**config.mk**
```make
export PLATFORM = ihp-sg13g2
export DESIGN_NAME = volume_meter_screen_flat
export DESIGN_NICKNAME = d
export VERILOG_FILES = /design/src/rtl/volume_meter_screen_pkg.sv /design/src/rtl/volume_meter_screen_if.sv /design/src/rtl/volume_level_tracker.sv /design/src/rtl/volume_meter_screen.sv /design/src/flat_wrapper.sv
export SDC_FILE = /design/constraint.sdc
export NUM_CORES = 1
export LEC_CHECK = 0
export ABC_AREA = 1
export BUFFER_PORTS_ARGS = -buffer_cell sg13g2_buf_4
export CAP_MARGIN = 40
export CORE_UTILIZATION = 51
export DETAILED_ROUTE_END_ITERATION = 12
export GPL_ROUTABILITY_DRIVEN = 0
export PLACE_DENSITY = 0.86
export SLEW_MARGIN = 5
export SYNTH_ARGS = -nofsm -noshare
export SYNTH_HDL_FRONTEND = slang
export SYNTH_SLANG_ARGS = --single-unit
export TNS_END_PERCENT = 30
```
**constraint.sdc**
```tcl
create_clock -name clk -period 1.2 [get_ports clk]
set_input_delay 0.24 -clock clk [delete_from_list [all_inputs] [get_ports clk]]
set_output_delay 0.24 -clock clk [all_outputs]
set_load 0.01 [all_outputs]
```
**src/rtl/volume_meter_screen_pkg.sv**
```systemverilog
// Shared colours, theme records, bar bands and screen geometry for the volume meter screen.
package volume_screen_pkg;

  localparam logic [15:0] C_BLACK   = 16'h0000;
  localparam logic [15:0] C_WHITE   = 16'hFFFF;
  localparam logic [15:0] C_RED     = 16'hF800;
  localparam logic [15:0] C_GREEN   = 16'h07E0;
  localparam logic [15:0] C_BLUE    = 16'h001F;
  localparam logic [15:0] C_YELLOW  = 16'hFFE0;
  localparam logic [15:0] C_MAGENTA = 16'hF81F;
  localparam logic [15:0] C_PURPLE  = 16'h8010;
  localparam logic [15:0] C_ORANGE  = 16'hFD20;
  localparam logic [15:0] C_BROWN   = 16'hA145;
  localparam logic [15:0] C_SKYBLUE = 16'h867D;

  typedef struct packed {
    logic [15:0] low;
    logic [15:0] mid;
    logic [15:0] high;
    logic [15:0] marker;
    logic [15:0] bg;
  } theme_t;

  typedef enum logic [1:0] {BAND_LOW = 2'd0, BAND_MID = 2'd1, BAND_HIGH = 2'd2} band_t;
  typedef enum logic {PK_HOLD = 1'b0, PK_FALL = 1'b1} peak_state_t;

  localparam logic [6:0] OUTER_X_LO = 7'd1;
  localparam logic [6:0] OUTER_X_HI = 7'd94;
  localparam logic [5:0] OUTER_Y_LO = 6'd1;
  localparam logic [5:0] OUTER_Y_HI = 6'd62;
  localparam logic [6:0] MID_X_LO   = 7'd3;
  localparam logic [6:0] MID_X_HI   = 7'd92;
  localparam logic [5:0] MID_Y_LO   = 6'd3;
  localparam logic [5:0] MID_Y_HI   = 6'd60;
  localparam logic [6:0] INNER_X_LO = 7'd5;
  localparam logic [6:0] INNER_X_HI = 7'd90;
  localparam logic [5:0] INNER_Y_LO = 6'd5;
  localparam logic [5:0] INNER_Y_HI = 6'd58;
  localparam logic [6:0] BAR_X_LO   = 7'd18;
  localparam logic [6:0] BAR_X_HI   = 7'd77;
  localparam int         BAR_BASE_ROW = 32'sd46;

  function automatic theme_t theme_lookup(input logic [1:0] sel);
    theme_t t;
    case (sel)
      2'b00:   t = '{low: C_GREEN,  mid: C_YELLOW,  high: C_RED,     marker: C_WHITE, bg: C_BLACK};
      2'b01:   t = '{low: C_PURPLE, mid: C_BLUE,    high: C_ORANGE,  marker: C_BLACK, bg: C_WHITE};
      2'b10:   t = '{low: C_YELLOW, mid: C_GREEN,   high: C_MAGENTA, marker: C_WHITE, bg: C_BLUE};
      2'b11:   t = '{low: C_BROWN,  mid: C_MAGENTA, high: C_BLUE,    marker: C_BLACK, bg: C_SKYBLUE};
      default: t = '{low: C_GREEN,  mid: C_YELLOW,  high: C_RED,     marker: C_WHITE, bg: C_BLACK};
    endcase
    return t;
  endfunction

  // One-pixel outline of the rectangle spanning the given corners.
  function automatic logic on_rect(input logic [6:0] x, input logic [5:0] y,
                                   input logic [6:0] x_lo, input logic [6:0] x_hi,
                                   input logic [5:0] y_lo, input logic [5:0] y_hi);
    return (((x == x_lo) || (x == x_hi)) && (y >= y_lo) && (y <= y_hi)) ||
           (((y == y_lo) || (y == y_hi)) && (x >= x_lo) && (x <= x_hi));
  endfunction

endpackage

```
**src/rtl/volume_meter_screen_if.sv**
```systemverilog
// Pixel query, control and volume bundle between the frame source and the volume meter screen.
interface volume_meter_screen_if #(
  parameter int VOL_W = 5
);
  logic             frame_tick;
  logic [6:0]       x;
  logic [5:0]       y;
  logic [1:0]       theme_sw;
  logic [5:0]       display_sw;
  logic [VOL_W-1:0] volume;
  logic [15:0]      oled_data;

  modport master (output frame_tick, x, y, theme_sw, display_sw, volume, input oled_data);
  modport slave  (input frame_tick, x, y, theme_sw, display_sw, volume, output oled_data);
endinterface

```
**src/rtl/volume_level_tracker.sv**
```systemverilog
// Per-frame level ballistics (instant attack, stepped release) and, with PEAK_MARKER_EN, the peak-hold FSM.
module volume_level_tracker
  import volume_screen_pkg::*;
#(
  parameter int VOL_W            = 5,
  parameter int VOL_MAX          = 15,
  parameter int DECAY_FRAMES     = 4,
  parameter int PEAK_HOLD_FRAMES = 30,
  parameter int LVL_W            = 4
) (
  input  logic             clk,
  input  logic             rst,
  input  logic             frame_tick,
  input  logic [VOL_W-1:0] volume,
  output logic [LVL_W-1:0] level
`ifdef PEAK_MARKER_EN
  ,
  output logic [LVL_W-1:0] peak
`endif
);

  localparam int DEC_W = $clog2(DECAY_FRAMES + 1);

  logic [LVL_W-1:0] vin_s;
  logic [LVL_W-1:0] level_r;
  logic [LVL_W-1:0] level_nxt_s;
  logic [DEC_W-1:0] decay_cnt_r;
  logic [DEC_W-1:0] decay_nxt_s;

  // Clamp the instantaneous volume to full scale.
  always_comb begin
    if (volume > VOL_W'(VOL_MAX)) begin
      vin_s = LVL_W'(VOL_MAX);
    end else begin
      vin_s = LVL_W'(volume);
    end
  end

  // Attack jumps straight to the input; release steps down once every DECAY_FRAMES ticks.
  always_comb begin
    level_nxt_s = level_r;
    decay_nxt_s = decay_cnt_r;
    if (frame_tick) begin
      if (vin_s >= level_r) begin
        level_nxt_s = vin_s;
        decay_nxt_s = {DEC_W{1'b0}};
      end else if (decay_cnt_r == DEC_W'(DECAY_FRAMES - 1)) begin
        level_nxt_s = level_r - LVL_W'(1'b1);
        decay_nxt_s = {DEC_W{1'b0}};
      end else begin
        decay_nxt_s = decay_cnt_r + DEC_W'(1'b1);
      end
    end else begin
      level_nxt_s = level_r;
      decay_nxt_s = decay_cnt_r;
    end
  end

  // Level and release counter registers.
  always_ff @(posedge clk or posedge rst) begin
    if (rst) begin
      level_r     <= {LVL_W{1'b0}};
      decay_cnt_r <= {DEC_W{1'b0}};
    end else begin
      level_r     <= level_nxt_s;
      decay_cnt_r <= decay_nxt_s;
    end
  end

  assign level = level_r;

`ifdef PEAK_MARKER_EN
  localparam int HOLD_W = $clog2(PEAK_HOLD_FRAMES + 1);

  peak_state_t      state_r;
  peak_state_t      state_nxt_s;
  logic [LVL_W-1:0] peak_r;
  logic [LVL_W-1:0] peak_nxt_s;
  logic [LVL_W-1:0] peak_dec_s;
  logic [HOLD_W-1:0] hold_cnt_r;
  logic [HOLD_W-1:0] hold_nxt_s;

  // Peak follows the post-tick level upward, holds, then falls one step per tick back to it.
  always_comb begin
    state_nxt_s = state_r;
    peak_nxt_s  = peak_r;
    hold_nxt_s  = hold_cnt_r;
    peak_dec_s  = peak_r - LVL_W'(1'b1);
    if (frame_tick && (level_nxt_s >= peak_r)) begin
      peak_nxt_s  = level_nxt_s;
      hold_nxt_s  = {HOLD_W{1'b0}};
      state_nxt_s = PK_HOLD;
    end else if (frame_tick) begin
      case (state_r)
        PK_HOLD: begin
          if (hold_cnt_r == HOLD_W'(PEAK_HOLD_FRAMES - 1)) begin
            state_nxt_s = PK_FALL;
            hold_nxt_s  = {HOLD_W{1'b0}};
          end else begin
            hold_nxt_s  = hold_cnt_r + HOLD_W'(1'b1);
          end
        end
        PK_FALL: begin
          peak_nxt_s = peak_dec_s;
          if (peak_dec_s == level_nxt_s) begin
            state_nxt_s = PK_HOLD;
            hold_nxt_s  = {HOLD_W{1'b0}};
          end else begin
            state_nxt_s = PK_FALL;
          end
        end
        default: begin
          state_nxt_s = PK_HOLD;
          hold_nxt_s  = {HOLD_W{1'b0}};
        end
      endcase
    end else begin
      state_nxt_s = state_r;
    end
  end

  // Peak FSM state register.
  always_ff @(posedge clk or posedge rst) begin
    if (rst) begin
      state_r    <= PK_HOLD;
      peak_r     <= {LVL_W{1'b0}};
      hold_cnt_r <= {HOLD_W{1'b0}};
    end else begin
      state_r    <= state_nxt_s;
      peak_r     <= peak_nxt_s;
      hold_cnt_r <= hold_nxt_s;
    end
  end

  assign peak = peak_r;
`endif

endmodule

```
**src/rtl/volume_meter_screen.sv**
```systemverilog
// Stacked level-bar screen for the 96x64 OLED: maps a pixel query to a registered RGB565 colour.
// Build with PEAK_MARKER_EN defined to draw the peak-hold marker row.
module volume_meter_screen
  import volume_screen_pkg::*;
#(
  parameter int NUM_BARS         = 6,
  parameter int BAR_H            = 5,
  parameter int VOL_W            = 5,
  parameter int VOL_MAX          = 15,
  parameter int DECAY_FRAMES     = 4,
  parameter int PEAK_HOLD_FRAMES = 30
) (
  input logic clk,
  input logic rst,
  volume_meter_screen_if.slave bus
);

  localparam int LVL_W = $clog2(VOL_MAX + 1);

  logic [LVL_W-1:0] level_s;
  theme_t           theme_s;
  logic             in_cols_s;
  logic             bar_lit_s;
  logic             bar_en_s;
  logic             marker_s;
  logic [15:0]      bar_col_s;
  logic [15:0]      pixel_s;
  logic [15:0]      oled_data_r;
  int               y_i_s;
  int               lvl_i_s;
`ifdef PEAK_MARKER_EN
  logic [LVL_W-1:0] peak_s;
  int               pk_i_s;
  int               mark_row_s;
`endif

  function automatic int thr(input int k);
    return (k * VOL_MAX) / NUM_BARS;
  endfunction

  function automatic int bar_top(input int k);
    return BAR_BASE_ROW - (k + 32'sd1) * BAR_H + 32'sd1;
  endfunction

  function automatic int bar_bot(input int k);
    return BAR_BASE_ROW - k * BAR_H;
  endfunction

  function automatic band_t band_of(input int k);
    if (k < NUM_BARS / 32'sd3) begin
      return BAND_LOW;
    end else if (k < (32'sd2 * NUM_BARS) / 32'sd3) begin
      return BAND_MID;
    end else begin
      return BAND_HIGH;
    end
  endfunction

  volume_level_tracker #(
    .VOL_W            (VOL_W),
    .VOL_MAX          (VOL_MAX),
    .DECAY_FRAMES     (DECAY_FRAMES),
    .PEAK_HOLD_FRAMES (PEAK_HOLD_FRAMES),
    .LVL_W            (LVL_W)
  ) u_tracker (
    .clk        (clk),
    .rst        (rst),
    .frame_tick (bus.frame_tick),
    .volume     (bus.volume),
    .level      (level_s)
`ifdef PEAK_MARKER_EN
    ,
    .peak       (peak_s)
`endif
  );

  // Resolve which bar the row falls in, whether it is lit, and its band colour/enable.
  always_comb begin
    theme_s   = theme_lookup(bus.theme_sw);
    y_i_s     = int'(bus.y);
    lvl_i_s   = int'(level_s);
    in_cols_s = (bus.x >= BAR_X_LO) && (bus.x <= BAR_X_HI);
    bar_lit_s = 1'b0;
    bar_en_s  = 1'b0;
    bar_col_s = theme_s.bg;
    for (int k = 0; k < NUM_BARS; k++) begin
      if ((y_i_s >= bar_top(k)) && (y_i_s <= bar_bot(k))) begin
        bar_lit_s = (lvl_i_s > thr(k));
        case (band_of(k))
          BAND_LOW:  begin bar_en_s = bus.display_sw[5]; bar_col_s = theme_s.low;  end
          BAND_MID:  begin bar_en_s = bus.display_sw[4]; bar_col_s = theme_s.mid;  end
          BAND_HIGH: begin bar_en_s = bus.display_sw[3]; bar_col_s = theme_s.high; end
          default:   begin bar_en_s = 1'b0;              bar_col_s = theme_s.bg;   end
        endcase
      end else begin
        bar_lit_s = bar_lit_s;
      end
    end
  end

  // Marker sits on the top row of the highest bar the peak exceeds, lit or not.
  always_comb begin
`ifdef PEAK_MARKER_EN
    pk_i_s     = int'(peak_s);
    mark_row_s = bar_top(0);
    for (int k = 0; k < NUM_BARS; k++) begin
      if (pk_i_s > thr(k)) begin
        mark_row_s = bar_top(k);
      end else begin
        mark_row_s = mark_row_s;
      end
    end
    marker_s = (peak_s != {LVL_W{1'b0}}) && in_cols_s && (y_i_s == mark_row_s);
`else
    marker_s = 1'b0;
`endif
  end

  // Priority: borders outer to inner, then marker, then enabled lit bar, then background.
  always_comb begin
    pixel_s = theme_s.bg;
    if (bus.display_sw[2] && on_rect(bus.x, bus.y, OUTER_X_LO, OUTER_X_HI, OUTER_Y_LO, OUTER_Y_HI)) begin
      pixel_s = theme_s.low;
    end else if (bus.display_sw[1] && on_rect(bus.x, bus.y, MID_X_LO, MID_X_HI, MID_Y_LO, MID_Y_HI)) begin
      pixel_s = theme_s.mid;
    end else if (bus.display_sw[0] && on_rect(bus.x, bus.y, INNER_X_LO, INNER_X_HI, INNER_Y_LO, INNER_Y_HI)) begin
      pixel_s = theme_s.high;
    end else if (marker_s) begin
      pixel_s = theme_s.marker;
    end else if (in_cols_s && bar_lit_s && bar_en_s) begin
      pixel_s = bar_col_s;
    end else begin
      pixel_s = theme_s.bg;
    end
  end

  // Output pixel register.
  always_ff @(posedge clk or posedge rst) begin
    if (rst) begin
      oled_data_r <= 16'h0000;
    end else begin
      oled_data_r <= pixel_s;
    end
  end

  assign bus.oled_data = oled_data_r;

endmodule
```
**src/flat_wrapper.sv**
```systemverilog
// flat-port wrapper written by rule: the top's interface ports become plain ports
module volume_meter_screen_flat import volume_screen_pkg::*;
#(
  parameter int NUM_BARS         = 6,
  parameter int BAR_H            = 5,
  parameter int VOL_W            = 5,
  parameter int VOL_MAX          = 15,
  parameter int DECAY_FRAMES     = 4,
  parameter int PEAK_HOLD_FRAMES = 30
)
  (clk, rst, bus_frame_tick, bus_x, bus_y, bus_theme_sw, bus_display_sw, bus_volume, bus_oled_data);
  volume_meter_screen_if #(.VOL_W(VOL_W)) bus_i ();
  input logic clk;
  input logic rst;
  input wire logic [$bits(bus_i.frame_tick)-1:0] bus_frame_tick;
  input wire logic [$bits(bus_i.x)-1:0] bus_x;
  input wire logic [$bits(bus_i.y)-1:0] bus_y;
  input wire logic [$bits(bus_i.theme_sw)-1:0] bus_theme_sw;
  input wire logic [$bits(bus_i.display_sw)-1:0] bus_display_sw;
  input wire logic [$bits(bus_i.volume)-1:0] bus_volume;
  output wire logic [$bits(bus_i.oled_data)-1:0] bus_oled_data;
  assign bus_i.frame_tick = bus_frame_tick;
  assign bus_i.x = bus_x;
  assign bus_i.y = bus_y;
  assign bus_i.theme_sw = bus_theme_sw;
  assign bus_i.display_sw = bus_display_sw;
  assign bus_i.volume = bus_volume;
  assign bus_oled_data = bus_i.oled_data;
  volume_meter_screen #(.NUM_BARS(NUM_BARS), .BAR_H(BAR_H), .VOL_W(VOL_W), .VOL_MAX(VOL_MAX), .DECAY_FRAMES(DECAY_FRAMES), .PEAK_HOLD_FRAMES(PEAK_HOLD_FRAMES)) u_core (.clk(clk), .rst(rst), .bus(bus_i));
endmodule
```
**ihp-sg13g2_excerpts/config.mk**
```make
# Excerpt of ihp-sg13g2/config.mk
# A value set with ?= is a default, which the design's own settings replace.
export DONT_USE_CELLS += \
sg13g2_lgcp_1 \
sg13g2_sighold \
sg13g2_slgcp_1 \
sg13g2_dfrbp_2
export MIN_ROUTING_LAYER    ?= Metal2
export MAX_ROUTING_LAYER    ?= Metal5
```
**ihp-sg13g2_excerpts/tech.lef**
```lef
# Excerpt of ihp-sg13g2/lef/sg13g2_tech.lef
LAYER Metal2
  TYPE ROUTING ;
  DIRECTION VERTICAL ;
  PITCH 0.48 ;
  WIDTH 0.20 ;
END Metal2
LAYER Metal3
  TYPE ROUTING ;
  DIRECTION HORIZONTAL ;
  PITCH 0.42 ;
  WIDTH 0.20 ;
END Metal3
LAYER Metal4
  TYPE ROUTING ;
  DIRECTION VERTICAL ;
  PITCH 0.48 ;
  WIDTH 0.20 ;
END Metal4
LAYER Metal5
  TYPE ROUTING ;
  DIRECTION HORIZONTAL ;
  PITCH 0.42 ;
  WIDTH 0.20 ;
END Metal5
# Excerpt of ihp-sg13g2/lef/sg13g2_stdcell.lef
SITE CoreSite
  CLASS CORE ;
  SIZE 0.48 BY 3.78 ;
END CoreSite
```
**ihp-sg13g2_excerpts/setRC.tcl**
```tcl
# Excerpt of ihp-sg13g2/setRC.tcl
# Resistance in kohm and capacitance in pF, per um of wire. Final timing uses extracted values instead.
set_layer_rc -layer Metal2 -resistance 2.53519E-03 -capacitance 1.69121E-04
set_layer_rc -layer Metal3 -resistance 1.54329E-03 -capacitance 1.82832E-04
set_layer_rc -layer Metal4 -resistance 6.31424E-04 -capacitance 1.66454E-04
set_layer_rc -layer Metal5 -resistance 6.84051E-04 -capacitance 8.57431E-05
set_wire_rc -signal -resistance 2.07259E-03 -capacitance 1.73072E-04
set_wire_rc -clock -resistance 2.48603E-03 -capacitance 1.44812E-04
```
**ihp-sg13g2_excerpts/cells.lib**
```liberty
/* Excerpt of the cell library that the flow read, with its values unchanged. It holds, for a
   selection of cell families, the type with the most instances after synthesis (run 1). It also
   covers part of the worst setup path after synthesis (run 1). Delay tables are given for some arcs
   of that path, cut to the rows and columns near its slews and loads. Where several tables fit an
   arc's edges, the slowest sets its delay; tables that set no delay on this path are left out.
   Other cells, attributes and tables are omitted. */
/* ihp-sg13g2/lib/sg13g2_stdcell_typ_1p20V_25C.lib */
library (sg13g2_stdcell_typ_1p20V_25C) {
  delay_model : table_lookup;
  capacitive_load_unit (1,pf);
  leakage_power_unit : "1pW";
  time_unit : "1ns";
  voltage_unit : "1V";
  nom_temperature : 25;
  nom_voltage : 1.2;
  operating_conditions (sg13g2_stdcell_typ_1p20V_25C) {
    process : 1;
    temperature : 25;
    voltage : 1.2;
  }
  lu_table_template (TIMING_DELAY_7x7ds1) {
    variable_1 : input_net_transition;
    variable_2 : total_output_net_capacitance;
  }
  cell (sg13g2_a21oi_2) {
    area : 14.5152;
    pin (Y) {
      direction : "output";
      function : "!((A1*A2)+B1)";
      timing () {
        related_pin : "A1";
        timing_sense : negative_unate;
        timing_type : combinational;
        cell_rise (TIMING_DELAY_7x7ds1) {
          index_1 ("0.0186, 0.0966");
          index_2 ("0.001, 0.0468, 0.078");
          values ( \
            "0.0426892, 0.17852, 0.269002", \
            "0.0672979, 0.210893, 0.301835" \
          );
        }
      }
    }
    pin (A1) {
      direction : "input";
      capacitance : 0.00581304;
      rise_capacitance : 0.00575811;
      fall_capacitance : 0.00586796;
    }
    pin (A2) {
      direction : "input";
      capacitance : 0.00608028;
      rise_capacitance : 0.00617136;
      fall_capacitance : 0.0059892;
    }
    pin (B1) {
      direction : "input";
      capacitance : 0.00564011;
      rise_capacitance : 0.00578165;
      fall_capacitance : 0.00549856;
    }
  }
  cell (sg13g2_buf_16) {
    area : 45.36;
    pin (X) {
      direction : "output";
      function : "A";
      timing () {
        related_pin : "A";
        timing_sense : positive_unate;
        timing_type : combinational;
        cell_rise (TIMING_DELAY_7x7ds1) {
          index_1 ("0.0186, 0.0966");
          index_2 ("0.001, 0.3744, 0.624");
          values ( \
            "0.0559696, 0.129942, 0.174003", \
            "0.09361, 0.168776, 0.212744" \
          );
        }
      }
    }
    pin (A) {
      direction : "input";
      capacitance : 0.0170499;
      rise_capacitance : 0.0173358;
      fall_capacitance : 0.016764;
    }
  }
  cell (sg13g2_inv_1) {
    area : 5.4432;
    cell_leakage_power : 63.0032;
    pin (Y) {
      direction : "output";
      function : "!(A)";
    }
    pin (A) {
      direction : "input";
      capacitance : 0.00286745;
      rise_capacitance : 0.0029192;
      fall_capacitance : 0.00281571;
    }
  }
  cell (sg13g2_nand2_1) {
    area : 7.2576;
    cell_leakage_power : 81.2456;
    pin (Y) {
      direction : "output";
      function : "!(A*B)";
      timing () {
        related_pin : "A";
        timing_sense : negative_unate;
        timing_type : combinational;
        cell_rise (TIMING_DELAY_7x7ds1) {
          index_1 ("0.0186, 0.0966");
          index_2 ("0.001, 0.0234, 0.039");
          values ( \
            "0.022718, 0.0868603, 0.130096", \
            "0.0437056, 0.129513, 0.174291" \
          );
        }
      }
    }
    pin (A) {
      direction : "input";
      capacitance : 0.00288593;
      rise_capacitance : 0.00292764;
      fall_capacitance : 0.00284422;
    }
    pin (B) {
      direction : "input";
      capacitance : 0.00297812;
      rise_capacitance : 0.00309603;
      fall_capacitance : 0.0028602;
    }
  }
  cell (sg13g2_nand2_2) {
    area : 10.8864;
    pin (Y) {
      direction : "output";
      function : "!(A*B)";
      timing () {
        related_pin : "A";
        timing_sense : negative_unate;
        timing_type : combinational;
        cell_fall (TIMING_DELAY_7x7ds1) {
          index_1 ("0.0186, 0.0966");
          index_2 ("0.001, 0.0468");
          values ( \
            "0.027759, 0.128487", \
            "0.0486642, 0.169885" \
          );
        }
      }
    }
    pin (A) {
      direction : "input";
      capacitance : 0.00559162;
      rise_capacitance : 0.00568422;
      fall_capacitance : 0.00549903;
    }
    pin (B) {
      direction : "input";
      capacitance : 0.00571313;
      rise_capacitance : 0.00595231;
      fall_capacitance : 0.00547395;
    }
  }
  cell (sg13g2_nor2_1) {
    area : 7.2576;
    cell_leakage_power : 82.9235;
    pin (Y) {
      direction : "output";
      function : "!(A+B)";
    }
    pin (A) {
      direction : "input";
      capacitance : 0.00304068;
      rise_capacitance : 0.00301218;
      fall_capacitance : 0.00306918;
    }
    pin (B) {
      direction : "input";
      capacitance : 0.00291906;
      rise_capacitance : 0.00299277;
      fall_capacitance : 0.00284534;
    }
  }
  cell (sg13g2_nor3_2) {
    area : 16.3296;
    pin (Y) {
      direction : "output";
      function : "!(A+B+C)";
      timing () {
        related_pin : "A";
        timing_sense : negative_unate;
        timing_type : combinational;
        cell_rise (TIMING_DELAY_7x7ds1) {
          index_1 ("0.0186, 0.0966, 0.174");
          index_2 ("0.001, 0.0468");
          values ( \
            "0.0698204, 0.274513", \
            "0.0948904, 0.301871", \
            "0.109775, 0.323608" \
          );
        }
      }
    }
    pin (A) {
      direction : "input";
      capacitance : 0.00575969;
      rise_capacitance : 0.00569391;
      fall_capacitance : 0.00582547;
    }
    pin (B) {
      direction : "input";
      capacitance : 0.0057518;
      rise_capacitance : 0.00575015;
      fall_capacitance : 0.00575344;
    }
    pin (C) {
      direction : "input";
      capacitance : 0.00557185;
      rise_capacitance : 0.00574315;
      fall_capacitance : 0.00540054;
    }
  }
  cell (sg13g2_o21ai_1) {
    area : 9.072;
    pin (Y) {
      direction : "output";
      function : "!((A1+A2)*B1)";
      timing () {
        related_pin : "B1";
        timing_sense : negative_unate;
        timing_type : combinational;
        when : "(!A1 * A2)";
        cell_fall (TIMING_DELAY_7x7ds1) {
          index_1 ("0.0186, 0.0966, 0.174");
          index_2 ("0.001, 0.0234");
          values ( \
            "0.0305325, 0.125421", \
            "0.0513187, 0.164905", \
            "0.0623565, 0.198658" \
          );
        }
      }
    }
    pin (A1) {
      direction : "input";
      capacitance : 0.00337155;
      rise_capacitance : 0.00346418;
      fall_capacitance : 0.00327892;
    }
    pin (A2) {
      direction : "input";
      capacitance : 0.0033406;
      rise_capacitance : 0.00352754;
      fall_capacitance : 0.00315366;
    }
    pin (B1) {
      direction : "input";
      capacitance : 0.00320963;
      rise_capacitance : 0.00329962;
      fall_capacitance : 0.00311964;
    }
  }
}
```
# Yosys cells after proc, flatten, opt, wreduce, memory -nomap -nowiden
# Index checks and enable logic that the tools add are counted.
# op_classes
n_eq_ne,16
order_cmp,34
reduce_logical,36
n_mux,28
add_sub_neg,2
# op_table
op,n
80-bit case mux with 4 select lines,1
16-bit 2-to-1 mux,10
"6-bit <= comparator, second input constant",6
"7-bit <= comparator, second input constant",4
1-bit logical AND,24
"7-bit == test, second input constant",3
"6-bit == test, second input constant",3
"6-bit by 5-bit greater-or-equal comparator with 1-bit output, second input constant",3
"6-bit greater-or-equal comparator, second input constant",3
"6-bit by 5-bit <= comparator with 1-bit output, second input constant",3
1-bit 2-to-1 mux,12
4-bit 2-to-1 mux,3
1-bit logical OR,9
"4-bit by 3-bit greater-than comparator with 1-bit output, second input constant",2
"4-bit greater-than comparator, second input constant",2
"7-bit by 1-bit == test with 1-bit output, second input constant",1
"7-bit by 2-bit == test with 1-bit output, second input constant",1
"7-bit by 3-bit == test with 1-bit output, second input constant",1
"7-bit by 1-bit greater-or-equal comparator with 1-bit output, second input constant",1
"7-bit by 2-bit greater-or-equal comparator with 1-bit output, second input constant",1
"7-bit by 3-bit greater-or-equal comparator with 1-bit output, second input constant",1
"7-bit by 5-bit greater-or-equal comparator with 1-bit output, second input constant",1
"6-bit by 1-bit == test with 1-bit output, second input constant",1
"6-bit by 2-bit == test with 1-bit output, second input constant",1
other kinds (17),19
# word_totals
out_inout_bits,16
ff_bits,23
inputBits,29
word_cells,119

# Logic depth before layout (Yosys ltp)
# Gate-level depths: netlist (run 1).
# logic_depth
depth_word,14
ltp_mapped,18
depth_no_buf,17

# By module
# From an unflattened synthesis (run 1), not the netlist that was laid out.
# hier_totals
hier_cells,331
area_unflattened_um2,3516.0
# modules_own_cells
module,cells_per_inst,instances,area_per_inst_um2,seq_area_each_um2
volume_meter_screen,260,1,2628.7,587.9
volume_level_tracker,71,1,887.2,342.9

# Worst setup path after synthesis (run 1)
# No wires, ideal clock.
# synth_path
path_kind,input -> register
from,in bus_y[3]
to,reg u_core.oled_data_r[14] (netlist: u_core.bus.oled_data[14])
cell_stages,15
setup_ns,0.117
n_path_buf,1
arrival_time_ns,1.204
required_ns,1.083
setup_slack_ns,-0.121
cell_sequence,buf_16 nand2_2 nor3_2 o21ai_1 nand2_2 a21oi_2 a21oi_2 nand2_2 nor2b_2 nand2_2 nand2_2 nand2_2 nand2_2 nand3_1 nand2_1
# synth_via
elab_chain_len,14
elab_cells_between_ends,75
cone_classes,18 x order compare; 6 x eq/ne; 22 x mux; 29 x reduce/logical
# synth_lines
element,line,text
from (decl),flat_wrapper.sv:17,input wire logic [$bits(bus_i.y)-1:0] bus_y;
6-bit greater-or-equal comparator / 6-bit <= comparator (equally long branches),volume_meter_screen.sv:87,if ((y_i_s >= bar_top(k)) && (y_i_s <= bar_bot(k))) begin
1-bit logical AND,volume_meter_screen.sv:87,
1-bit 2-to-1 mux (6 in a row),volume_meter_screen.sv:87,
1-bit logical AND (2 in a row),volume_meter_screen.sv:130,end else if (in_cols_s && bar_lit_s && bar_en_s) begin
16-bit 2-to-1 mux,volume_meter_screen.sv:130,
16-bit 2-to-1 mux,volume_meter_screen.sv:126,"end else if (bus.display_sw[0] && on_rect(bus.x, bus.y, INNER_X_LO, INNER_X_HI, INNER_Y_LO, INNER_Y_HI)) begin"
16-bit 2-to-1 mux,volume_meter_screen.sv:124,"end else if (bus.display_sw[1] && on_rect(bus.x, bus.y, MID_X_LO, MID_X_HI, MID_Y_LO, MID_Y_HI)) begin"
16-bit 2-to-1 mux (*),volume_meter_screen.sv:122,"if (bus.display_sw[2] && on_rect(bus.x, bus.y, OUTER_X_LO, OUTER_X_HI, OUTER_Y_LO, OUTER_Y_HI)) begin"
to (signal assigned),volume_meter_screen.sv:142,oled_data_r <= pixel_s;
to (decl),volume_meter_screen.sv:28,logic [15:0] oled_data_r;
# Every way passes the cells marked *; elsewhere a longest branch is shown, timed or not.
# A chain may end at the register's enable or synchronous reset.

# Final worst setup path (run 1)
# layout_path
from,in bus_y[4]
to,reg u_core.oled_data_r[1] (netlist: u_core.bus.oled_data[1])
# layout_via
elab_chain_len,14
elab_cells_between_ends,75
cone_classes,18 x order compare; 6 x eq/ne; 22 x mux; 29 x reduce/logical
# layout_lines
element,line,text
6-bit greater-or-equal comparator / 6-bit <= comparator (equally long branches),volume_meter_screen.sv:87,
1-bit logical AND,volume_meter_screen.sv:87,
1-bit 2-to-1 mux (6 in a row),volume_meter_screen.sv:87,
1-bit logical AND (2 in a row),volume_meter_screen.sv:130,
16-bit 2-to-1 mux,volume_meter_screen.sv:130,
16-bit 2-to-1 mux,volume_meter_screen.sv:126,
16-bit 2-to-1 mux,volume_meter_screen.sv:124,
16-bit 2-to-1 mux (*),volume_meter_screen.sv:122,
named net u_core.pixel_s[1],volume_meter_screen.sv:27,logic [15:0] pixel_s;
# The timed path passes the listed nets; every way through them passes the cells marked *.

# Cells and area after synthesis (run 1), for the excerpt's cell types
# synth_cells_by_type
cell,n,area_um2
nand2_1,55,399.2
nor2_1,44,319.3
inv_1,40,217.7
o21ai_1,31,281.2
nand2_2,14,152.4
nor3_2,3,49.0
a21oi_2,3,43.5
buf_16,1,45.4
other types (20),113,1846.8
total,304,3354.6

# Cell delays on the worst setup path before layout (run 1)
# No wires, ideal clock.
# synth_path_start
path_kind,input -> register
input_arrival_ns,0.2400
# synth_path_arcs
cell,arc,edges,input_transition_ns,fanout,output_load_pF,arc_delay_ns
buf_16,A -> X,rise -> rise,0.0000,10,0.0407,0.0548
nand2_2,A -> Y,rise -> fall,0.0232,2,0.0089,0.0466
nor3_2,A -> Y,fall -> rise,0.0395,1,0.0033,0.0868
o21ai_1,B1 -> Y,rise -> fall,0.0597,4,0.0142,0.1032
nand2_2,A -> Y,fall -> rise,0.1015,5,0.0170,0.0716
a21oi_2,A1 -> Y,rise -> fall,0.0586,1,0.0059,0.0614
a21oi_2,A1 -> Y,fall -> rise,0.0439,2,0.0090,0.0750
nand2_2,B -> Y,rise -> fall,0.0656,10,0.0348,0.1273
nor2b_2,A -> Y,fall -> rise,0.1153,2,0.0089,0.0807
nand2_2,A -> Y,rise -> fall,0.0704,1,0.0055,0.0529
nand2_2,A -> Y,fall -> rise,0.0385,1,0.0057,0.0326
nand2_2,A -> Y,rise -> fall,0.0354,1,0.0055,0.0426
nand2_2,A -> Y,fall -> rise,0.0417,2,0.0058,0.0337
nand3_1,A -> Y,rise -> fall,0.0378,1,0.0028,0.0617
nand2_1,A -> Y,fall -> rise,0.0529,1,0.0014,0.0333
# synth_capture
arrival_time_ns,1.2041
required_ns,1.0829
setup_slack_ns,-0.1213

==> results of run 1 <==
## placed cells by master, fill, tap and decap left out, types with 3 or more instances in the layout
cell,Yosys,layout
buf_1,4,111
buf_4,0,44
nand2_1,55,38
inv_1,40,37
nor2_1,44,36
o21ai_1,31,31
nand2_2,14,31
nand3_1,17,17
dfrbpq_1,19,17
nor2_2,8,16
a21oi_1,20,15
buf_2,2,13
nor3_2,3,8
a21oi_2,3,8
a22oi_1,7,7
inv_2,3,6
nor2b_1,6,6
nand2b_1,4,4
nand3b_1,3,3
nor3_1,8,3
a21o_1,3,3
buf_8,0,3
## layer usage
layer   vias to the layer above  GRT usage, %
Metal1                     1334             -
Metal2                     1149          24.3
Metal3                      137          11.5
Metal4                        0         0.773
Metal5                        -             0
## final cells by class
class                           count  share of cell area [%]
Clock buffer                        5                    1.40
Clock inverter                      1                   0.105
Inverter                           43                    4.84
Multi-Input combinational cell    235                    43.7
Sequential cell                    19                    18.1
Timing Repair Buffer              168                    31.9
## report_power, final
part / total, mW / switching, mW / internal (mW)
clock network: 0.290 / 0.134 / 0.155
logic: 0.939 / 0.488 / 0.451
registers: 1.11 / 0.0701 / 1.04
total: 2.33 / 0.692 / 1.64
## registers in the layout, summed over array words and instances, names as in the netlist
register,count
u_core.bus.oled_data,12
u_core.u_tracker.decay_cnt_r,3
u_core.u_tracker.level,4
## worst max path at each step
stage,from,end,slack [ns],cells after the start
CTS,bus_y[0],u_core.bus.oled_data[9]$_DFF_PP0_,-0.1,15
finish,bus_y[4],u_core.bus.oled_data[1]$_DFF_PP0_,-0.18,13
floorplan,bus_y[3],u_core.bus.oled_data[14]$_DFF_PP0_,-0.12,15
global route,bus_y[4],u_core.bus.oled_data[1]$_DFF_PP0_,-0.28,13
detailed placement,bus_y[1],u_core.bus.oled_data[7]$_DFF_PP0_,-0.33,13
global placement,bus_x[3],u_core.bus.oled_data[15]$_DFF_PP0_,-0.27,14
## worst min-delay path, stage by stage
cell	delay [ns]
buf_4	0.08
nand2_1	0.05
nand2_1	0.05
## cell families (layout without fill, tap and decap cells)
family	Yosys count	after routing	synth area share, %
compound gates	64	64	18.5
xor+xnor	1	1	0.433
buf+inv	50	217	9.90
flops	19	19	27.7
simple gates	170	170	43.4
## per-stage QoR
stage | setup TNS, ns | total power, mW | worst slack [ns] | std cells | hold WS [ns]
after floorplan | -1.18 | 1.50 | -0.117 | 304 | 0.257
after global placement | -3.52 | 1.87 | -0.271 | 448 | 0.270
after detailed placement | -4.31 | 1.91 | -0.331 | 448 | 0.273
after CTS | -1.00 | 2.28 | -0.0952 | 464 | 0.257
after global routing | -3.73 | 2.47 | -0.281 | 471 | 0.258
final | -1.79 | 2.33 | -0.177 | 471 | 0.265
## timing repair
| item | in CTS | in global routing |
|---|---|---|
| gates resized for setup | 38 | 20 |
| pin swaps | 20 | 23 |
| setup endpoints to repair | 16 | 18 |
| setup buffers | 10 | 7 |
==> impl_results.md, run 1 <==
- Status: finished, violations left
- Violations in the final reports: negative setup slack
- Antenna cells: 0
- YS warnings: 1
- Worst Path Max Fanout: 7
- Cell variety after synth: 28
- Half-perimeter wire length after placement: 6.54 mm
- Number of register bits inferred by synthesis: 19
- Static leakage power: 122 nW
- Footprint of the multi-input gates: 2260 µm²
- Critical R2R Capture: u_core.bus.oled_data[1]$_DFF_PP0_
- Synthesized area per cell: 11.0 µm²
- Overflow left after global routing: 0
- Most used standard cell by instance count after synthesis: nand2_1
- Data arrival, critical path: 1.45 ns
- Proportion of layout cells with a drive suffix above 1: 29.5%
- Number of CTS-inserted buffers: 5
- Type of the worst setup path: in -> reg
- Clock insertion delay at the later pin of the skew report: 0.19 ns
- Final critical delay including setup and external delays: 1.38 ns
- Post-synth net total: 333
- Number of nets in the layout: 501
- Hold-fix buffers at CTS: 0
- Final core occ: 80.8%
- Dominant cell type by area after synthesis: dfrbpq_1
- Setup repair after global routing missed its margin: true
- Initial core utilization: 52.4%
- Final-report setup violation count: 16
- Wire length after detailed routing: 8.90 mm
- Count of maximum capacitance violations: 0
- Clock tree root driver cell: buf_4
- Uppermost metal layer occupied by signal nets: Metal4
- Start point of the worst hold path: bus_theme_sw[1]
- Final worst-path setup slack: -0.177 ns
- Hold crit path type: in -> reg
- Area growth from synthesis to final layout: 54.2%
- Clk pin slew, worst setup/hold paths: 0.04 ns
- First-pass GRT wire length: 13.9 mm
- Via count of the first global-routing pass: 2393
- Antenna Nets Post-Route: 0
- Power per unit of standard cell area: 451 nW/µm²
- Ordered list of cells on the worst path: buf_4, nand2_1, a21oi_1, nand2_2, a21oi_2, a21oi_2, a21oi_2, nand2_2, buf_1, nand2b_1, nand3b_1, a21oi_2, nor3_1
- Maximum number of pins on one net before global-route repair: 9
- Drt first-iter violations: 201
- Ports placed on the boundary: 45
- Number of max-fanout violations in the final report: 0
- Metal4 WL: 712 µm
- Routed Metal3 length: 3.34 mm
- Normalized max-slew margin: 92.3%
- Final Hold Viols: 0
- Bufs and invs on worst path: 2
- Cell area after placement: 4690 µm²
- Antenna violations before repair: 0
- Fin Clk Skew: 0.00236 ns
- Final worst-path cycle share: 115%
- Worst reg-to-reg setup slack: -0.12 ns
- Overall die area: 13500 µm²
- Transition time of the tightest slew-check pin: 0.192 ns
- Crit-path max cell delay: 0.16 ns
- Cell count of the worst reg-to-reg path: 12
- Average wire length per cell after detail routing: 18.9 µm
- Synth top area cells: dfrbpq_1 (28%), nand2_1 (12%), nor2_1 (9.5%), o21ai_1 (8.4%), inv_1 (6.5%)
- Die Span Y: 116 µm
- Area of the placeable core: 6400 µm²
- Worst r2r src: u_core.u_tracker.level[1]$_DFFE_PP0P_
- Longest Clk Path Bufs: 2
- Required time reported for the critical path endpoint: 1.27 ns
- Cell area after synthesis: 3350 µm²
- Max Freq: 0.726 GHz
- IR Drop Worst-Case VDD: 4.62 mV
- CP dominant cell by count: a21oi_2
- Destination of the worst hold path: u_core.bus.oled_data[14]$_DFF_PP0_
- Number of rows created at floorplan: 21
- Total DRC errors in the routed layout: 0
- Share of the yosys chip area belonging to registers: 27.7%
- Layout Cell Area excl Fill: 5170 µm²
- Overall via count from detail_route: 2620
- Average via count per standard cell: 5.56
- Crit path max-delay cell type: nand3b_1
- Commonest cells post-synth: nand2_1 (55), nor2_1 (44), inv_1 (40)
- Post-synth top flop: dfrbpq_1
- Layout fillers: 265
- Storage element area: 934 µm²
- CTS HTree Levels: 2
- Critical Path Source Type: input port
- Clock sink count: 19
- Die extent in x: 116 µm
- First-pass iteration count of the detailed router: 4
- Tapcells: 0
- Port bufs: 44
- Area share of the largest cell type after synthesis: 27.7%
- Category of the worst setup path capture point: flop
- Mapped Cells: 304
- CTS tree: done
- Count of cells along the worst hold path: 3
- Pins over their slew limit: 0
- Top Family by Delay on Critical Path: simple AND/OR/NAND/NOR gates
- Post-route Metal2 wirelength: 4.84 mm
- Global-route total usage across every layer: 8.67%
Power figures use the tool's default switching activity.
==> run 2: changes to the inputs <==
--- a/config.mk
+++ b/config.mk
@@ -12,6 +12,7 @@
 export DETAILED_ROUTE_END_ITERATION = 12
 export GPL_ROUTABILITY_DRIVEN = 0
 export PLACE_DENSITY = 0.86
+export SETUP_SLACK_MARGIN = 0.3
 export SLEW_MARGIN = 5
 export SYNTH_ARGS = -nofsm -noshare
 export SYNTH_HDL_FRONTEND = slang
==> constraint.sdc (replaced) <==
create_clock -name clk -period 1.2 [get_ports clk]
set_input_delay 0.24 -clock clk [delete_from_list [all_inputs] [get_ports clk]]
set_output_delay 0.24 -clock clk [all_outputs]
set_load 0.005 [all_outputs]
==> run 2 against run 1 <==
Net effect: fmax shrank 0.91%; sequential power is essentially flat; worst setup slack lost 0.013 ns; clock skew is essentially flat; largest power group unchanged; die area is the same; highest routed layer unchanged; critical path depth grew 3; wire length shrank 3.2%; the flow still finishes with violations (negative setup slack); utilization shrank 0.28 points; total power shrank 2.0%.
==> impl_results.md, run 2 (synthesized netlist as in run 1, its figures left out) <==
- Required time reported for the critical path endpoint: 1.26 ns
- Final critical delay including setup and external delays: 1.39 ns
- Global-route total usage across every layer: 8.31%
- Clock insertion delay at the later pin of the skew report: 0.18 ns
- Final Hold Viols: 0
- Maximum number of pins on one net before global-route repair: 9
- Clock tree root driver cell: buf_4
- Wire length after detailed routing: 8.62 mm
- IR Drop Worst-Case VDD: 4.56 mV
- Port bufs: 44
- Critical Path Source Type: input port
- First-pass iteration count of the detailed router: 4
- Hold-fix buffers at CTS: 0
- Non-Filler Instances: 466
- Normalized max-slew margin: 92.4%
- Commonest non-fill, non-tap cells in the layout: buf_1 (111), buf_4 (45), nand2_1 (42)
- Final-report setup violation count: 16
- Most common library cell in the layout ignoring fill and taps: buf_1
- Antenna violations before repair: 0
- Status: finished, violations left
- Overall via count from detail_route: 2556
- CTS HTree Levels: 2
- Max FFs per register: 12
- Worst Path Max Fanout: 8
- Uppermost metal layer occupied by signal nets: Metal4
- Metal4 WL: 569 µm
- Pins over their slew limit: 0
- Category of the worst setup path capture point: flop
- Longest Clk Path Bufs: 2
- Overall die area: 13500 µm²
- Overflow left after global routing: 0
- Placed insts: 446
- Transition time of the tightest slew-check pin: 0.190 ns
- Layout fillers: 262
- Number of nets in the layout: 496
- Fin Clk Skew: 0.00253 ns
- Ports placed on the boundary: 45
- Average via count per standard cell: 5.48
- Number of rows created at floorplan: 21
- Die Span Y: 116 µm
- CTS tree: done
- Final core occ: 80.5%
- Clk pin slew, worst setup/hold paths: 0.04 ns
- Drt first-iter violations: 183
- Final Power: 2.29 mW
- Clock sink count: 19
- Routed Metal3 length: 3.20 mm
- Final worst-path cycle share: 116%
- First-pass GRT wire length: 13.3 mm
- Placement-stage worst setup slack: -0.334 ns
- Proportion of layout cells with a drive suffix above 1: 29.2%
- Die extent in x: 116 µm
- Static leakage power: 123 nW
- Post-route Metal2 wirelength: 4.85 mm
- Violations in the final reports: negative setup slack
- Antenna Nets Post-Route: 0
- Tapcells: 0
- Max Freq: 0.719 GHz
- Power per unit of standard cell area: 444 nW/µm²
- Area of the placeable core: 6400 µm²
- Count of cells along the worst hold path: 3
- Average wire length per cell after detail routing: 18.5 µm
- Initial core utilization: 52.4%
- Hold crit path type: in -> reg
- Number of max-fanout violations in the final report: 0
- Total negative setup slack: -1.91 ns
- Type of the worst setup path: in -> reg
- Area growth from synthesis to final layout: 53.7%
- Final worst-path setup slack: -0.190 ns
- Half-perimeter wire length after placement: 6.67 mm
- Count of maximum capacitance violations: 0
- Via count of the first global-routing pass: 2394
- Antenna cells: 0
- Total DRC errors in the routed layout: 0
- Setup repair after global routing missed its margin: true
- Number of CTS-inserted buffers: 5
- Data arrival, critical path: 1.45 ns
- Cell count of the worst reg-to-reg path: 12
==> run 2: report_power, final <==
group | switching [mW] | internal [mW]
combinational | 0.456 | 0.434
clock | 0.127 | 0.155
sequential | 0.0770 | 1.04
==> run 2: worst max-delay path, stage by stage <==
cell	delay (ns)
buf_16	0.05
buf_1	0.07
nor2_2	0.06
nand2_1	0.04
nand2_1	0.06
nor2_2	0.07
nand2_1	0.07
nand2_2	0.07
nand2_2	0.05
a21oi_2	0.09
nand2_2	0.14
buf_1	0.11
nor2_2	0.08
buf_1	0.10
nand2_1	0.08
nand3_1	0.06
==> run 2: layer usage <==
metal	track usage, %	up-vias
Metal1	-	1327
Metal3	11.4	108
Metal4	0.457	0
Metal5	0	-
Metal2	23.0	1121
==> run 2: area by class of cell <==
cell class	instances	area, µm²	share of cell area (%)
clock buffers	5	72.6	1.41
clock inverters	1	5.44	0.106
inverters	43	261	5.07
multi-input cells	235	2250	43.7
flip-flops and latches	19	936	18.2
repair buffers	163	1630	31.5
==> run 2: path summary, 6_finish.rpt <==
kind | start | to | slack, ns
max | bus_y[1] | u_core.bus.oled_data[6]$_DFF_PP0_ | -0.19
min reg2reg | u_core.u_tracker.decay_cnt_r[2]$_DFFE_PP0P_ | u_core.u_tracker.decay_cnt_r[2]$_DFFE_PP0P_ | 0.29
min in group asynchronous | rst | u_core.bus.oled_data[9]$_DFF_PP0_ | 0.35
max reg2reg | u_core.u_tracker.level[1]$_DFFE_PP0P_ | u_core.bus.oled_data[6]$_DFF_PP0_ | -0.13
min | bus_theme_sw[1] | u_core.bus.oled_data[14]$_DFF_PP0_ | 0.27
max in group asynchronous | rst | u_core.u_tracker.decay_cnt_r[0]$_DFFE_PP0P_ | 0.59
==> run 2: timing repair <==
item / in CTS / in global routing
pin swaps: 21 / 19
endpoints found under the setup margin: 19 / 19
resized for setup: 39 / 18
setup buffers: 6 / 8
==> run 2: through the flow <==
stage | cell area [µm²] | hold WS [ns]
global placement | 4680 | 0.269
finish | 5150 | 0.266
global route | 5150 | 0.275
detailed placement | 4680 | 0.276
CTS | 4980 | 0.256
floorplan | 3360 | 0.257
==> run 3: changes to the inputs <==
--- a/config.mk
+++ b/config.mk
@@ -8,7 +8,9 @@
 export ABC_AREA = 1
 export BUFFER_PORTS_ARGS = -buffer_cell sg13g2_buf_4
 export CAP_MARGIN = 40
-export CORE_UTILIZATION = 51
+export CELL_PAD_IN_SITES_DETAIL_PLACEMENT = 2
+export CELL_PAD_IN_SITES_GLOBAL_PLACEMENT = 2
+export CORE_UTILIZATION = 29
 export DETAILED_ROUTE_END_ITERATION = 12
 export GPL_ROUTABILITY_DRIVEN = 0
 export PLACE_DENSITY = 0.86
==> run 3 against run 2 <==
Net effect: the flow still finishes with violations (negative setup slack); final cell count is 1.7% higher; die area rose by 51%; sequential power barely moved; non-clock buffer count up 8; global-route usage fell by 0.088 points; critical path depth up 2; largest cell class unchanged.
==> impl_results.md, run 3 (synthesized netlist as in run 1, its figures left out) <==
- Count of cells along the worst hold path: 3
- Overflow left after global routing: 0
- Net Sw Power: 0.708 mW
- Overall via count from detail_route: 2587
- Area growth from synthesis to final layout: 56.5%
- Total negative setup slack: -2.56 ns
- Pins over their slew limit: 0
- Average wire length per cell after detail routing: 24.6 µm
- Clock sink count: 19
- Category of the worst setup path capture point: flop
- Max FFs per register: 12
- Average via count per standard cell: 5.46
- Number of rows created at floorplan: 28
- Overall die area: 20300 µm²
- Fin Clk Skew: 0.00772 ns
- Top Family by Delay on Critical Path: simple AND/OR/NAND/NOR gates
- Data arrival, critical path: 1.49 ns
- Ordered list of cells on the worst path: buf_8, inv_2, nor2_2, nand2_1, nand2_1, nor2_2, nand2_1, nand2_2, nand2_2, a21oi_2, nand2_2, nor2b_2, nand2_2, nand2_2, nand2_2, nand2_2, nand3_1, nand2_1
- Status: finished, violations left
- Clock insertion delay at the later pin of the skew report: 0.20 ns
- Drt first-iter violations: 191
- Crit path max-delay cell type: nand2_2
- Port bufs: 44
- Area of the placeable core: 11300 µm²
- Hold crit path type: in -> reg
- Transition time of the tightest slew-check pin: 0.218 ns
- Most common library cell in the layout ignoring fill and taps: buf_1
- Internal portion of total power: 1.62 mW
- Sw Ratio: 30.4%
- Static leakage power: 399 nW
- Ports placed on the boundary: 45
- Sequential share of power: 47.6%
- Number of nets in the layout: 504
- Maximum number of pins on one net before global-route repair: 9
- Placement-stage worst setup slack: -0.467 ns
- Number of CTS-inserted buffers: 5
- Metal4 WL: 244 µm
- Final critical delay including setup and external delays: 1.41 ns
- Final hold slack: 0.250 ns
- Type of the worst setup path: in -> reg
- First-pass GRT wire length: 18.8 mm
- Final Power: 2.33 mW
- Setup repair after global routing missed its margin: true
- Violations in the final reports: negative setup slack
- Wire length after detailed routing: 11.7 mm
- Worst r2r src: u_core.u_tracker.level[1]$_DFFE_PP0P_
- Bufs and invs on worst path: 2
- Half-perimeter wire length after placement: 9.14 mm
- Antenna cells: 0
- Portion of total power attributed to combinational logic: 39.0%
- Antenna Nets Post-Route: 0
- Crit-path max cell delay: 0.15 ns
- Number of max-fanout violations in the final report: 0
- Final Hold Viols: 0
- Antenna violations before repair: 0
- CTS tree: done
- Proportion of layout cells with a drive suffix above 1: 27.0%
- Total DRC errors in the routed layout: 0
- Clk pin slew, worst setup/hold paths: 0.05 ns
- Final core occ: 46.3%
- Count of maximum capacitance violations: 0
- Via count of the first global-routing pass: 2772
- Start point of the worst hold path: bus_frame_tick
- Post-route Metal2 wirelength: 7.04 mm
- Longest Clk Path Bufs: 2
- Final worst-path setup slack: -0.215 ns
- Hold-fix buffers at CTS: 0
- Tapcells: 0
- Destination of the worst hold path: u_core.u_tracker.decay_cnt_r[0]$_DFFE_PP0P_
- Start point of the critical path: bus_y[2]
- Routed Metal3 length: 4.40 mm
- Clock tree root driver cell: buf_4
- CTS HTree Levels: 2
- CP dominant cell by count: nand2_2
- Power per unit of standard cell area: 444 nW/µm²
- Die Span Y: 143 µm
- Fraction of power consumed by the clock network: 13.4%
- Critical Path Source Type: input port
- Worst Path Max Fanout: 8
- Die extent in x: 143 µm
- Max Freq: 0.707 GHz
- Global-route total usage across every layer: 8.22%
- First-pass iteration count of the detailed router: 4
- Worst reg-to-reg setup slack: -0.18 ns
- Final-report setup violation count: 16
- Critical R2R Capture: u_core.bus.oled_data[14]$_DFF_PP0_
- Required time reported for the critical path endpoint: 1.27 ns
- Cell count of the worst reg-to-reg path: 14
- Normalized max-slew margin: 91.3%
- Commonest non-fill, non-tap cells in the layout: buf_1 (115), nand2_1 (48), buf_4 (44)
- Initial core utilization: 29.6%
- IR Drop Worst-Case VDD: 10.6 mV
- Final worst-path cycle share: 118%
-- run 3: changes by cell type in the layout (fill, tap and decap cells not counted), moves of 2 or more --
cell | previous run | this run
a21oi_1 | 10 | 16
buf_1 | 111 | 115
nand2_1 | 42 | 48
buf_16 | 2 | 4
buf_2 | 6 | 8
nand2_2 | 27 | 21
a21oi_2 | 13 | 7
-- run 3: timing repair --
| item | CTS | global route |
|---|---|---|
| setup buffers | 15 | 1 |
| pin swaps | 22 | 6 |
| endpoints found under the setup margin | 19 | 19 |
| resized for setup | 40 | 8 |
-- run 3: worst min-delay path, cell delays in order --
cell and delay, ns:
buf_4 0.06, o21ai_1 0.09, nor2b_1 0.03
-- run 3: metrics by stage --
| step | cells | cell area [µm²] |
|---|---|---|
| final | 474 | 5250 |
| after global routing | 474 | 5250 |
| after CTS | 473 | 5210 |
| after detailed placement | 452 | 4760 |
| after global placement | 452 | 4760 |
| after floorplan | 304 | 3360 |
-- run 3: power by group through the flow --
stage	Clock, mW	Sequential, mW	Combinational (mW)
after floorplan	0	1.09	0.398
after global placement	0	1.10	0.776
after detailed placement	0	1.11	0.827
after CTS	0.318	1.11	0.896
after global routing	0.350	1.12	1.02
final	0.313	1.11	0.908
-- run 3: final cells by class --
| class | count | area, µm² |
|---|---|---|
| Inverter | 43 | 252 |
| Timing Repair Buffer | 171 | 1770 |
| Clock buffer | 5 | 72.6 |
| Multi-Input combinational cell | 235 | 2210 |
| Fill cell | 824 | 6080 |
| Clock inverter | 1 | 5.44 |
| Sequential cell | 19 | 936 |
-- run 3: per-layer routing --
layer | GRT usage (%) | part of all wire (%) | vias up
Metal5 | 0 | 0 | -
Metal4 | 0.161 | 2.1 | 0
Metal3 | 10.6 | 38 | 39
Metal2 | 23.7 | 60 | 1202
Metal1 | - | - | 1346
-- run 3: how the worst max path moves through the flow --
stage / endpoint / slack (ns) / cells after the start
finish: u_core.bus.oled_data[14]$_DFF_PP0_ / -0.21 / 18
detailed placement: u_core.bus.oled_data[6]$_DFF_PP0_ / -0.47 / 14
global placement: u_core.bus.oled_data[1]$_DFF_PP0_ / -0.38 / 15
floorplan: u_core.bus.oled_data[14]$_DFF_PP0_ / -0.12 / 15
CTS: u_core.bus.oled_data[14]$_DFF_PP0_ / -0.18 / 16
global route: u_core.bus.oled_data[2]$_DFF_PP0_ / -0.34 / 15
